$ cat src/rtl/toggle_event_rx.sv
// Receive end of a toggle-signalled event link: synchronises t_in, turns each level change into one
// event, queues events in a saturating pending counter. Optional macro: TOGGLE_RX_GLITCH_FILTER_EN.
module toggle_event_rx #(
    parameter int SYNC_STAGES = 2,
    parameter int PEND_W      = 4,
    parameter int CNT_W       = 8
) (
    input  logic              clk,
    input  logic              rst_n,
    input  logic              t_in,
    output logic              evt_pulse,
    output logic              evt_valid,
    input  logic              evt_ready,
    output logic [PEND_W-1:0] pend_cnt,
    output logic [CNT_W-1:0]  total_cnt,
    output logic              overflow,
    input  logic              clr_ovf
);

    typedef enum logic [0:0] {
        ST_INIT = 1'b0,
        ST_RUN  = 1'b1
    } state_t;

    localparam logic [PEND_W-1:0] PEND_MAX  = {PEND_W{1'b1}};
    localparam logic [2:0]        INIT_LAST = 3'(SYNC_STAGES);

    state_t              state_r;
    logic [2:0]          init_cnt_r;
    logic [SYNC_STAGES-1:0] sync_r;
    logic                ref_r;
    logic                evt_pulse_r;
    logic                evt_valid_r;
    logic [PEND_W-1:0]   pend_cnt_r;
    logic [CNT_W-1:0]    total_cnt_r;
    logic                overflow_r;
`ifdef TOGGLE_RX_GLITCH_FILTER_EN
    logic                sync_d_r;
`endif

    logic                sync_out_s;
    logic                edge_s;
    logic                accept_s;
    logic                consume_s;
    logic                loss_s;
    logic [PEND_W-1:0]   pend_nxt_s;

    assign sync_out_s = sync_r[SYNC_STAGES-1];

    // Edge detection and next pending count; a full counter drops the event unless a consume frees a slot
    always_comb begin
        edge_s     = 1'b0;
        accept_s   = 1'b0;
        consume_s  = 1'b0;
        loss_s     = 1'b0;
        pend_nxt_s = pend_cnt_r;
`ifdef TOGGLE_RX_GLITCH_FILTER_EN
        edge_s = (sync_out_s != ref_r) && (sync_out_s == sync_d_r);
`else
        edge_s = (sync_out_s != ref_r);
`endif
        if (state_r == ST_RUN) begin
            accept_s = edge_s;
        end else begin
            accept_s = 1'b0;
        end
        consume_s = evt_valid_r && evt_ready;
        case ({accept_s, consume_s})
            2'b10: begin
                if (pend_cnt_r == PEND_MAX) begin
                    loss_s = 1'b1;
                end else begin
                    pend_nxt_s = pend_cnt_r + PEND_W'(1);
                end
            end
            2'b01:   pend_nxt_s = pend_cnt_r - PEND_W'(1);
            default: pend_nxt_s = pend_cnt_r;
        endcase
    end

    // Synchroniser, INIT/RUN sequencing and all registered outputs
    always_ff @(posedge clk) begin
        if (!rst_n) begin
            state_r     <= ST_INIT;
            init_cnt_r  <= 3'd0;
            sync_r      <= {SYNC_STAGES{1'b0}};
            ref_r       <= 1'b0;
            evt_pulse_r <= 1'b0;
            evt_valid_r <= 1'b0;
            pend_cnt_r  <= {PEND_W{1'b0}};
            total_cnt_r <= {CNT_W{1'b0}};
            overflow_r  <= 1'b0;
`ifdef TOGGLE_RX_GLITCH_FILTER_EN
            sync_d_r    <= 1'b0;
`endif
        end else begin
            sync_r <= {sync_r[SYNC_STAGES-2:0], t_in};
`ifdef TOGGLE_RX_GLITCH_FILTER_EN
            sync_d_r <= sync_out_s;
`endif
            case (state_r)
                ST_INIT: begin
                    // The line level seen while the chain fills is adopted, never counted
                    ref_r <= sync_out_s;
                    if (init_cnt_r == INIT_LAST) begin
                        state_r <= ST_RUN;
                    end else begin
                        init_cnt_r <= init_cnt_r + 3'd1;
                    end
                end
                ST_RUN: begin
                    if (accept_s) begin
                        ref_r <= sync_out_s;
                    end else begin
                        ref_r <= ref_r;
                    end
                end
                default: begin
                    state_r    <= ST_INIT;
                    init_cnt_r <= 3'd0;
                end
            endcase
            evt_pulse_r <= accept_s;
            pend_cnt_r  <= pend_nxt_s;
            evt_valid_r <= (pend_nxt_s != {PEND_W{1'b0}});
            if (accept_s) begin
                total_cnt_r <= total_cnt_r + CNT_W'(1);
            end else begin
                total_cnt_r <= total_cnt_r;
            end
            if (loss_s) begin
                overflow_r <= 1'b1;
            end else if (clr_ovf) begin
                overflow_r <= 1'b0;
            end else begin
                overflow_r <= overflow_r;
            end
        end
    end

    assign evt_pulse = evt_pulse_r;
    assign evt_valid = evt_valid_r;
    assign pend_cnt  = pend_cnt_r;
    assign total_cnt = total_cnt_r;
    assign overflow  = overflow_r;

endmodule

$ cat config.mk
export PLATFORM = asap7
export DESIGN_NAME = toggle_event_rx
export DESIGN_NICKNAME = d
export VERILOG_FILES = /design/src/rtl/toggle_event_rx.sv
export SDC_FILE = /design/constraint.sdc
export NUM_CORES = 1
export LEC_CHECK = 0
export BUFFER_PORTS_ARGS = -buffer_cell BUFx2_ASAP7_75t_R
export CORE_AREA = 1.5 1.5 8.3 8.5
export CORNER = TC
export CTS_BUF_LIST = BUFx4_ASAP7_75t_R BUFx8_ASAP7_75t_R
export DETAILED_ROUTE_END_ITERATION = 10
export DIE_AREA = 0 0 9.8 10
export PLACE_DENSITY = 0.53
export SYNTH_ARGS = -nofsm -noshare
export SYNTH_HDL_FRONTEND = slang
export SYNTH_SLANG_ARGS = --single-unit
export TNS_END_PERCENT = 100
$ cat constraint.sdc
# times in ps, capacitances in fF
create_clock -name clk -period 495 [get_ports clk]
set_clock_uncertainty 5 [all_clocks]
set_input_delay 49.5 -clock clk [delete_from_list [all_inputs] [get_ports clk]]
set_output_delay 49.5 -clock clk [all_outputs]
set_load 5 [all_outputs]
---- After elaboration in Yosys (flattened, before gate mapping) ----
Index checks and enable logic that the tools add are counted.
word-level totals
  logic and storage cells ................. 36
  flip-flop bits (word level) ............. 22
cells by class
  equality and inequality tests ........... 6
  bitwise logic cells ..................... 2
  reductions and logical operators ........ 4
  $add $sub $neg .......................... 4
  mux-type cells .......................... 11
operators by type and width
  operator             number
  $add 8x1->8 const B  1
  $mux 1               8
  $pmux 4 s2           1
  $add 4x1->4 const B  1
  $eq 4x4->1 const B   1
  $mux 4               1
  $reduce_bool 4->1    1
  $sub 4x1->4 const B  1
  $add 3x1->3 const B  1
  $eq 3x2->1 const B   1
  $eq 2x1->1 const B   1
  $eq 2x2->1 const B   1
  $ne 2x1->1 const B   1
  $not 1->1            2
  $pmux 1 s2           1
  $reduce_and 2->1     1
  $reduce_bool 2->1    1
  $logic_and 1x1->1    1
  $ne 1x1->1           1

---- Logic depth before layout (Yosys ltp) ----
Gate-level depths: netlist (run 1).
  depth after elaboration ................. 5
  depth in mapped cells ................... 7
  gate-level depth less buffers ........... 5

---- Worst setup path after synthesis (run 1) ----
No wires, ideal clock.
  kind .................................... register to register
  from .................................... register sync_r[1]
  to ...................................... register evt_valid_r, in the netlist evt_valid
  arrival time ............................ 261.3 ps
  setup time .............................. 6.9 ps
  required time ........................... 483.1 ps
  slack ................................... 221.9 ps
  buffers on the path ..................... 2
  period minus slack after synthesis ...... 273.1 ps
  stages on the path, launching flop included .. 8
  cells stage by stage .................... DFFHQNx1 XNOR2x1 OA211x2 BUFx6f OA31x2 OA211x2 BUFx6f OR4x1
on the way
  word-level cells in the longest chain between the ends .. 5
ends and longest elaborated chain
  element                                          line  RTL
  from (decl)                                      30    logic [SYNC_STAGES-1:0] sync_r;
  from (signal assigned)                           86    sync_r <= {SYNC_STAGES{1'b0}};
  from (signal assigned)                           97    sync_r <= {sync_r[SYNC_STAGES-2:0], t_in};
  $ne 1x1->1 *                                     60    edge_s = (sync_out_s != ref_r);
  $mux 1 *                                         62    if (state_r == ST_RUN) begin
  $eq 2x1->1 / $eq 2x2->1 (equally long branches)  68    case ({accept_s, consume_s})
  $pmux 4 s2 *                                     68
  $reduce_bool 4->1 *                              125   evt_valid_r <= (pend_nxt_s != {PEND_W{1'b0}});
  to (signal assigned)                             125
  to (decl)                                        33    logic evt_valid_r;
Mark *: on every way between the ends. The rest lies on a longest branch, timed or not.
A chain may end at the register's enable or synchronous reset.

---- Worst setup path in the final report (run 1) ----
Same ends and word-level chain as after synthesis.

==> out/summary.txt, run 1 <==
Filler cell count -> 229
H-Tree Depth -> 1
Register area share after synthesis -> 0.419
Setup TNS -> 0 ps
P_leak -> 0.0156 uW
Max_cap viols -> 0
First-pass GRT wire length -> 409 um
IO buf count -> 19
Cells after DPL -> 180
Via/cell ratio -> 5.28
Drt first pass iters -> 2
Pin count of the biggest net entering global routing -> 22
Tot GR Track Use -> 0.0317
Design area -> 18.0 um2
Area Overhead vs Synth -> 17.4%
Grt total ovfl -> 0
Clk buf depth -> 2
Routed vias -> 972
Max VDD drop -> 1970 uV
Setup Fix Bufs, Post-CTS -> 0
TritonCTS clock tree -> built
Vias in the first global route -> 908
Worst-Margin Slew -> 99.4 ps
Endpoints failing setup -> 0
Reg2Reg Setup Slack -> 229 ps
N_diodes -> 0
Yosys top cell area share -> 0.419
Die width -> 9.80 um
Std cell rows -> 25
Required time worst endpoint -> 538 ps
Drt drc -> 0
Final worst slack -> 229 ps
Gpl congestion -> 0.482
Warnings from Yosys -> 1
Slew margin rel. -> 0.689
Syn avg cell area -> 0.130 um2
Layout Cells excl Fill -> 184
Initial Utilization -> 0.336
Main area contributors after synthesis -> DFFHQNx1 42%, INVx1 5.7%, XNOR2x2 5.2%, AND3x1 5.1%, AND2x2 4.0%
Worst skew pair latency -> 53 ps
CTS root buffer -> BUFx4
Post-cts repair resize count -> 0
Routed WL -> 251 um
Min Clock Period, post-route -> 266 ps
Pwr dens -> 8610 nW/um2
Final hold violation count -> 0
Final #Nets -> 140
Clock Sinks -> 22
Top_reg_cell synth -> DFFHQNx1
Cts bufs inserted -> 3
Status -> finished, final reports clean
Dpl cell area -> 17.5 um2
Final Cycle Share -> 0.537
Syn Nets -> 123
Remaining antenna violation count -> 0
CP Launch Type -> register
Mapped cell area -> 15.3 um2
Post-synthesis cell count -> 118
Worst slack at placement -> 229 ps
HPWL after DPL -> 190 um
Layout cell share with drive strength beyond 1 -> 0.358
Yosys top cell by area -> DFFHQNx1
Drt initial violations -> 19
DIE HEIGHT -> 10 um
Worst min-delay path class -> in -> reg
Worst setup EP type -> register
Multi-input logic area -> 7.32 um2
Crit Path Class -> reg -> reg
CTS clock-pin slew for the worst setup and hold paths -> 24 ps
Fraction of registers with async set/reset -> 0
WL/cell -> 1.36 um
Post-synth cell types -> 27
FMAX -> 3.76 GHz
Seq. cell area -> 6.42 um2
Seq cells post-synth -> 22
CP arrival -> 309 ps
RSZ-0062 raised after global routing -> no
CORE AREA -> 45.6 um2
CP Max Fanout -> 7
Slew Limit Fails -> 0
Die area -> 98.0 um2
# hold bufs at CTS -> 0
I/O Pins -> 20
report_power, final:
group          total (uW)  switching (uW)  internal [uW]
Clock                33.5            15.8           17.8
Combinational        48.1            24.5           23.6
Sequential           73.3            8.97           64.3
state kept, by name, summed over array words and instances, names as in the netlist:
name and flops:
evt_pulse 1, evt_valid 1, state_r 1, ref_r 1
total_cnt 8, pend_cnt 4, overflow 1, sync_r 2
init_cnt_r 3
cells by family after synthesis:
family / share of synthesized area
buffers and inverters: 0.104
DFF: 0.419
xor gates and xnor gates: 0.0742
and+or+nand+nor: 0.241
AOI/OAI and AO/OA: 0.163
metal layers:
| layer | wire length, um | vias to the layer above | global-route usage |
|---|---|---|---|
| M6 | 0 | 0 | 0 |
| M2 | 103 | 502 | 0.0659 |
| M7 | 0 | - | 0 |
| M5 | 9 | 0 | 0.0112 |
| M4 | 17 | 17 | 0.0147 |
| M1 | - | 413 | - |
| M3 | 121 | 40 | 0.0622 |
cells in the final DEF (no fill, tap or decap), types with 5 or more instances in the layout:
master / n
INVx1: 20
OA21x2: 5
AND3x1: 9
NAND2x1: 6
AND2x2: 7
XNOR2x2: 5
BUFx2: 19
OR3x1: 6
NOR2x1: 5
DFFHQNx1: 22
through the flow:
stage | hold slack (ps) | total power [uW] | utilization
after floorplan | 43.6 | 120 | -
after global placement | 44.1 | 123 | 0.384
after detailed placement | 44.3 | 124 | 0.384
after CTS | 6.74 | 156 | 0.395
after global routing | 5.38 | 160 | 0.395
final | 7.30 | 155 | 0.395
critical path, stage by stage, from the launching register on:
cell and delay [ps]:
DFFHQNx1 64, XNOR2x1 35, OA211x2 51, OA31x2 28, OA211x2 39, OR4x1 38
worst paths after layout:
kind,start,to,cells after the start
worst max-delay path,sync_r[1],evt_valid,5
worst min register to register,sync_r[0],sync_r[1],1
worst max register to register,sync_r[1],evt_valid,5
worst min-delay path,t_in,sync_r[0],2
Yosys cell counts, types with 2 or more instances:
master and number:
AO21x1 2, OAI21x1 3, OA211x2 3, NAND2x1 6
XNOR2x2 5, AND2x2 7, OR2x2 2, AOI211x1 2
OA21x2 5, INVx1 20, NOR2x1 5, BUFx2 5
OR4x1 4, DFFHQNx1 22, AND3x1 9, OR3x1 6
BUFx6f 2
area by class of cell:
type	instances	area share
inverter	21	0.0519
clock buffer	4	0.0267
tap	50	0.0810
multi-input combinational	68	0.407
sequential	22	0.357
timing repair buffer	19	0.0770
Note: power is estimated with default switching activity, not from simulation.
==> inputs of run 2 (changes only) <==
==> constraint.sdc (replaced) <==
# times in ps, capacitances in fF
create_clock -name clk -period 270 [get_ports clk]
set_clock_uncertainty 5 [all_clocks]
set_input_delay 27 -clock clk [delete_from_list [all_inputs] [get_ports clk]]
set_output_delay 27 -clock clk [all_outputs]
set_load 5 [all_outputs]
==> run 2 against run 1 <==
  * Worst setup slack got worse by 220 ps
  * Cell count increased by 3.8%
  * Global-route usage about the same
  * Hold slack got worse by 5.1 ps
  * Largest power group unchanged
  * Clock power increased by 86%
  * Sequential power increased by 81%
  * Sequential cell count unchanged
  * Combinational power increased by 90%
  * Routed wire length decreased by 1.2%
  * Critical endpoint unchanged
  * Critical path depth unchanged
  * Via count increased by 3.0%
==> out/summary.txt, run 2 (synthesis results as in run 1) <==
Max VDD drop -> 3110 uV (+58%)
Commonest non-fill, non-tap cells in the layout -> 22 x DFFHQNx1, 21 x BUFx2, 20 x INVx1
Worst setup EP type -> register
Clk buf depth -> 2 (unchanged)
CTS root buffer -> BUFx4
TritonCTS clock tree -> built
Layout cell share with drive strength beyond 1 -> 0.390 (+0.0319)
Slew Limit Fails -> 0 (unchanged)
Status -> finished, final reports clean
IO buf count -> 19 (unchanged)
First-pass GRT wire length -> 406 um (-0.73%)
CORE AREA -> 45.6 um2 (unchanged)
M2 Usage GRT -> 0.0663 (+0.000408)
Design area -> 18.6 um2 (+3.2%)
WL/cell -> 1.30 um (-4.8%)
M3 GRT Util -> 0.0609 (-0.00128)
CP arrival -> 304 ps (-5 ps)
Routed WL -> 248 um (-1.2%)
CTS clock-pin slew for the worst setup and hold paths -> 23 ps (about the same)
Worst path max stage delay -> 64 ps (about the same)
M3 wire len -> 112 um (-7.4%)
Required time worst endpoint -> 315 ps (-224 ps)
Vias in the first global route -> 983 (+8.3%)
Pwr dens -> 15400 nW/um2 (+79%)
GRT Max-Usage Layer -> M2
I/O Pins -> 20 (unchanged)
Pin count of the biggest net entering global routing -> 22 (unchanged)
Max_cap viols -> 0 (unchanged)
Commonest non-fill, non-tap cell in the layout -> DFFHQNx1
FMAX -> 3.86 GHz (+2.5%)
DIE HEIGHT -> 10 um (unchanged)
# hold bufs at CTS -> 2 (+2)
M4 routed WL -> 14 um (-18%)
Slew margin rel. -> 0.697 (+0.00752)
CP Max Fanout -> 7 (unchanged)
Routed vias -> 1001 (+3.0%)
CP max stage cell -> DFFHQNx1
Final #Nets -> 147 (+5.0%)
Drt drc -> 0 (unchanged)
Seq. cell area -> 6.42 um2 (unchanged)
Multi-input logic area -> 7.32 um2 (unchanged)
Dpl cell area -> 17.9 um2 (+2.5%)
Endpoints failing setup -> 0 (unchanged)
CP cell instances -> XNOR2x1 > AOI211x1 > OA31x2 > OA211x2 > OR4x1
Worst hold margin -> 2.16 ps (-5.15 ps)
Remaining antenna violation count -> 0 (unchanged)
Layout Cells excl Fill -> 191 (+3.8%)
Cells after DPL -> 185 (+2.8%)
Clock Sinks -> 22 (unchanged)
Final core occ -> 0.408 (+0.0128)
HPWL after DPL -> 198 um (+4.1%)
Std cell rows -> 25 (unchanged)
Final hold violation count -> 0 (unchanged)
P_leak -> 0.0167 uW (+7.2%)
Die width -> 9.80 um (unchanged)
Setup TNS -> 0 ps (unchanged)
Crit Path Class -> reg -> reg
Final Cycle Share -> 0.960 (+0.423)
Die area -> 98.0 um2 (unchanged)
H-Tree Depth -> 1 (unchanged)
Worst min-delay path class -> in -> reg
N_diodes -> 0 (unchanged)
RSZ-0062 raised after global routing -> no
M4 Resource Use GR -> 0.0135 (-0.00122)
Worst skew pair latency -> 52 ps (about the same)
Tot GR Track Use -> 0.0317 (about the same)
Setup Fix Bufs, Post-CTS -> 0 (unchanged)
Grt total ovfl -> 0 (unchanged)
Worst-Margin Slew -> 97.0 ps (-2.41 ps)
CP Launch Type -> register
Post-cts repair resize count -> 0 (unchanged)
Filler cell count -> 237 (+3.5%)
Drt first pass iters -> 3 (+1)
DRT M2 WL -> 110 um (+6.8%)
Via/cell ratio -> 5.24 (-0.79%)
Largest register FFs -> 8 (unchanged)
Cts bufs inserted -> 3 (unchanged)
Min Clock Period, post-route -> 259 ps (-6.55 ps)
Area Overhead vs Synth -> 21.2%
Gpl congestion -> 0.499 (+3.4%)
Drt initial violations -> 16 (-3)
Initial Utilization -> 0.336 (unchanged)
## run 2: cell types whose count changed in the layout (fill, tap and decap cells not counted), sizes merged
cell / change
BUF: +7
## run 2: layer usage
metal,part of all wire,up-vias
M1,-,427
M2,0.44,525
M3,0.45,35
M4,0.056,14
M5,0.044,0
M6,0,0
M7,0,-
## run 2: cell type report
| type | instances | area share |
|---|---|---|
| clock buffer | 4 | 0.0259 |
| timing repair buffer | 26 | 0.106 |
| sequential | 22 | 0.345 |
| multi-input combinational | 68 | 0.394 |
| tap | 50 | 0.0785 |
| inverter | 21 | 0.0502 |
## run 2: critical path, delay by kind of cell (launching register included)
| family | cells | cell delay [ps] |
|---|---|---|
| AND/OR/NAND/NOR | 1 | 38 |
| XOR/XNOR | 1 | 34 |
| flip-flops | 1 | 64 |
| AO/OA/AOI/OAI | 3 | 114 |
## run 2: worst paths after layout
kind / startpoint / to / slack (ps) / depth (start not counted)
hold reg to reg: sync_r[0] / sync_r[1] / 45 / 1
setup reg to reg: sync_r[1] / evt_valid / 11 / 5
setup / recovery: sync_r[1] / evt_valid / 11 / 5
hold / removal: t_in / sync_r[0] / 2 / 3
## run 2: per-stage QoR
stage	worst slack, ps	power, uW
6_report	10.8	286
2_1_floorplan	1.00	220
3_5_place_dp	10.1	229
4_1_cts	10.5	288
3_3_place_gp	12.4	228
5_1_grt	4.36	296
## run 2: power breakdown
| part | switching, uW | internal (uW) |
|---|---|---|
| Clock | 29.6 | 32.6 |
| Combinational | 46.1 | 45.1 |
| Sequential | 15.1 | 118 |
| Total | 90.8 | 196 |
==> inputs of run 3 (changes only) <==
--- a/config.mk
+++ b/config.mk
@@ -6,12 +6,12 @@
 export NUM_CORES = 1
 export LEC_CHECK = 0
 export BUFFER_PORTS_ARGS = -buffer_cell BUFx2_ASAP7_75t_R
-export CORE_AREA = 1.5 1.5 8.3 8.5
+export CORE_AREA = 1.5 1.5 7.9 8.1
 export CORNER = TC
 export CTS_BUF_LIST = BUFx4_ASAP7_75t_R BUFx8_ASAP7_75t_R
 export DETAILED_ROUTE_END_ITERATION = 10
-export DIE_AREA = 0 0 9.8 10
-export PLACE_DENSITY = 0.53
+export DIE_AREA = 0 0 9.4 9.6
+export PLACE_DENSITY = 0.58
 export SYNTH_ARGS = -nofsm -noshare
 export SYNTH_HDL_FRONTEND = slang
 export SYNTH_SLANG_ARGS = --single-unit
==> run 3 against run 2 <==
  * Register-to-register slack gained 2 ps
  * Core utilization grew 4.1 points
  * Fmax grew 0.63%
  * Largest power group unchanged
  * Total power shrank 0.15%
  * Critical path type unchanged
  * Sequential cell count is the same
  * Via count shrank 0.40%
  * Critical endpoint is now total_cnt[7]
  * Global-route usage grew 0.50 points
==> out/summary.txt, run 3 (synthesis results as in run 1) <==
Status -> finished, final reports clean
Final hold violation count -> 0 (unchanged)
Gpl congestion -> 0.473 (-5.1%)
Die width -> 9.40 um (-4.1%)
HPWL after DPL -> 198 um (+0.30%)
Required time worst endpoint -> 307 ps (-7 ps)
Clk buf depth -> 2 (unchanged)
DRT M2 WL -> 104 um (-5.5%)
Switching pwr -> 90.4 uW (-0.49%)
CP Launch Type -> register
Routed vias -> 997 (-0.40%)
Grt total ovfl -> 0 (unchanged)
P_leak -> 0.0167 uW (unchanged)
Worst setup EP type -> register
CP startpoint -> sync_r[1]
Vias in the first global route -> 964 (-1.9%)
Slew margin rel. -> 0.699 (+0.00245)
Post-cts repair resize count -> 0 (unchanged)
Worst path max stage delay -> 63 ps (about the same)
Final #Nets -> 147 (unchanged)
Worst skew pair latency -> 52 ps (about the same)
CTS root buffer -> BUFx4
Seq. cell area -> 6.42 um2 (unchanged)
Drt first pass iters -> 3 (unchanged)
Drt drc -> 0 (unchanged)
Switching Share -> 0.316 (-0.00105)
Multi-input logic area -> 7.32 um2 (unchanged)
Layout cell share with drive strength beyond 1 -> 0.390 (unchanged)
Worst Setup EP -> total_cnt[7]
I/O Pins -> 20 (unchanged)
CP max stage cell -> DFFHQNx1
First-pass GRT wire length -> 424 um (+4.4%)
H-Tree Depth -> 1 (unchanged)
Crit Path Class -> reg -> reg
Commonest non-fill, non-tap cell in the layout -> DFFHQNx1
M3 wire len -> 120 um (+7.1%)
Cts bufs inserted -> 3 (unchanged)
Final core occ -> 0.448 (+0.0408)
Internal power -> 196 uW (about the same)
Pwr dens -> 15400 nW/um2 (+0.16%)
Final worst slack -> 12.4 ps (+1.62 ps)
CTS clock-pin slew for the worst setup and hold paths -> 24 ps (about the same)
Slew Limit Fails -> 0 (unchanged)
TritonCTS clock tree -> built
Commonest non-fill, non-tap cells in the layout -> 22 x DFFHQNx1, 21 x BUFx2, 20 x INVx1
Worst R2R Start -> sync_r[1]
Endpoints failing setup -> 0 (unchanged)
Initial Utilization -> 0.371 (+0.0348)
Worst hold margin -> 3.65 ps (+1.50 ps)
Min Clock Period, post-route -> 258 ps (-1.62 ps)
FMAX -> 3.88 GHz (+0.63%)
CP cell instances -> XNOR2x1 > OR5x1 > OR3x1 > XNOR2x2 > AND2x2
Worst min-delay path class -> in -> reg
N_diodes -> 0 (unchanged)
Worst-Margin Slew -> 96.2 ps (-0.783 ps)
CP arrival -> 295 ps (-9 ps)
Drt initial violations -> 19 (+3)
IO buf count -> 19 (unchanged)
Max_cap viols -> 0 (unchanged)
RSZ-0062 raised after global routing -> no
Combinational Power Share -> 0.320 (about the same)
Setup Fix Bufs, Post-CTS -> 0 (unchanged)
Std cell rows -> 24 (-4.0%)
Clock Sinks -> 22 (unchanged)
R2r worst-path depth -> 5 (unchanged)
Filler cell count -> 206 (-13%)
Pin count of the biggest net entering global routing -> 22 (unchanged)
M4 routed WL -> 15 um (+7.1%)
Reg power frac -> 0.466 (+0.002)
Routed WL -> 251 um (+1.2%)
Via/cell ratio -> 5.28 (+0.65%)
Worst slack at placement -> 10.1 ps (-0.0453 ps)
Reg-to-Reg End -> total_cnt[7]
Tot GR Track Use -> 0.0367 (+0.00500)
WL/cell -> 1.33 um (+2.3%)
Area Overhead vs Synth -> 20.8%
Die area -> 90.2 um2 (-7.9%)
Largest register FFs -> 8 (unchanged)
Reg2Reg Setup Slack -> 12 ps (+2 ps)
DIE HEIGHT -> 9.60 um (-4.0%)
Final Cycle Share -> 0.954 (-0.00600)
CORE AREA -> 41.3 um2 (-9.4%)
CP Max Fanout -> 5 (-2)
Setup TNS -> 0 ps (unchanged)
Clk pwr share -> 0.214 (-0.003)
Remaining antenna violation count -> 0 (unchanged)
Max VDD drop -> 2680 uV (-14%)
[run 3: cell counts in the layout (fill, tap and decap cells not counted)]
No cell type changed its count.
[run 3: cell type report]
| class | count | area share |
|---|---|---|
| Tap cell | 48 | 0.0756 |
| Inverter | 21 | 0.0504 |
| Sequential cell | 22 | 0.346 |
| Multi-Input combinational cell | 68 | 0.395 |
| Timing Repair Buffer | 26 | 0.106 |
| Clock buffer | 4 | 0.0260 |
[run 3: critical path: cells and delay by family (launching register included)]
family | cells | cell delay, ps
AND/OR/NAND/NOR | 3 | 114
XOR/XNOR | 2 | 65
flip-flops | 1 | 63
[run 3: how the worst min path moves through the flow]
stage | from | slack [ps] | cells past startpoint | to
finish | t_in | 4 | 3 | sync_r[0]
global route | t_in | 2 | 3 | sync_r[0]
CTS | t_in | 3 | 3 | sync_r[0]
detailed placement | sync_r[0] | 45 | 1 | sync_r[1]
global placement | sync_r[0] | 45 | 1 | sync_r[1]
floorplan | t_in | 28 | 1 | sync_r[0]
[run 3: per-stage QoR]
step	instances	area, um2	power (uW)
2_1_floorplan	118	15.3	220
6_report	189	18.5	286
3_5_place_dp	183	17.9	229
4_1_cts	189	18.5	288
3_3_place_gp	183	17.9	228
5_1_grt	189	18.5	295
[run 3: routing by layer]
metal / part of all wire / up-vias / GRT usage
M1: - / 428 / -
M2: 0.41 / 514 / 0.0753
M3: 0.48 / 38 / 0.0736
M4: 0.060 / 17 / 0.0154
M5: 0.044 / 0 / 0.0144
M6: 0 / 0 / 0
M7: 0 / - / 0
[run 3: repair_timing]
| item | 4_1_cts | 5_1_grt |
|---|---|---|
| hold buffers | 2 | 0 |
| endpoints found under the hold margin | 2 | 0 |
| endpoints found under the setup margin | 0 | 0 |
[run 3: power groups by stage]
stage | logic (uW) | clock network (uW) | registers, uW
2_1_floorplan | 87.7 | 0 | 133
3_3_place_gp | 90.6 | 0 | 137
3_5_place_dp | 91.1 | 0 | 138
4_1_cts | 92.2 | 62.7 | 133
5_1_grt | 95.9 | 64.6 | 134
6_report | 91.5 | 61.1 | 133
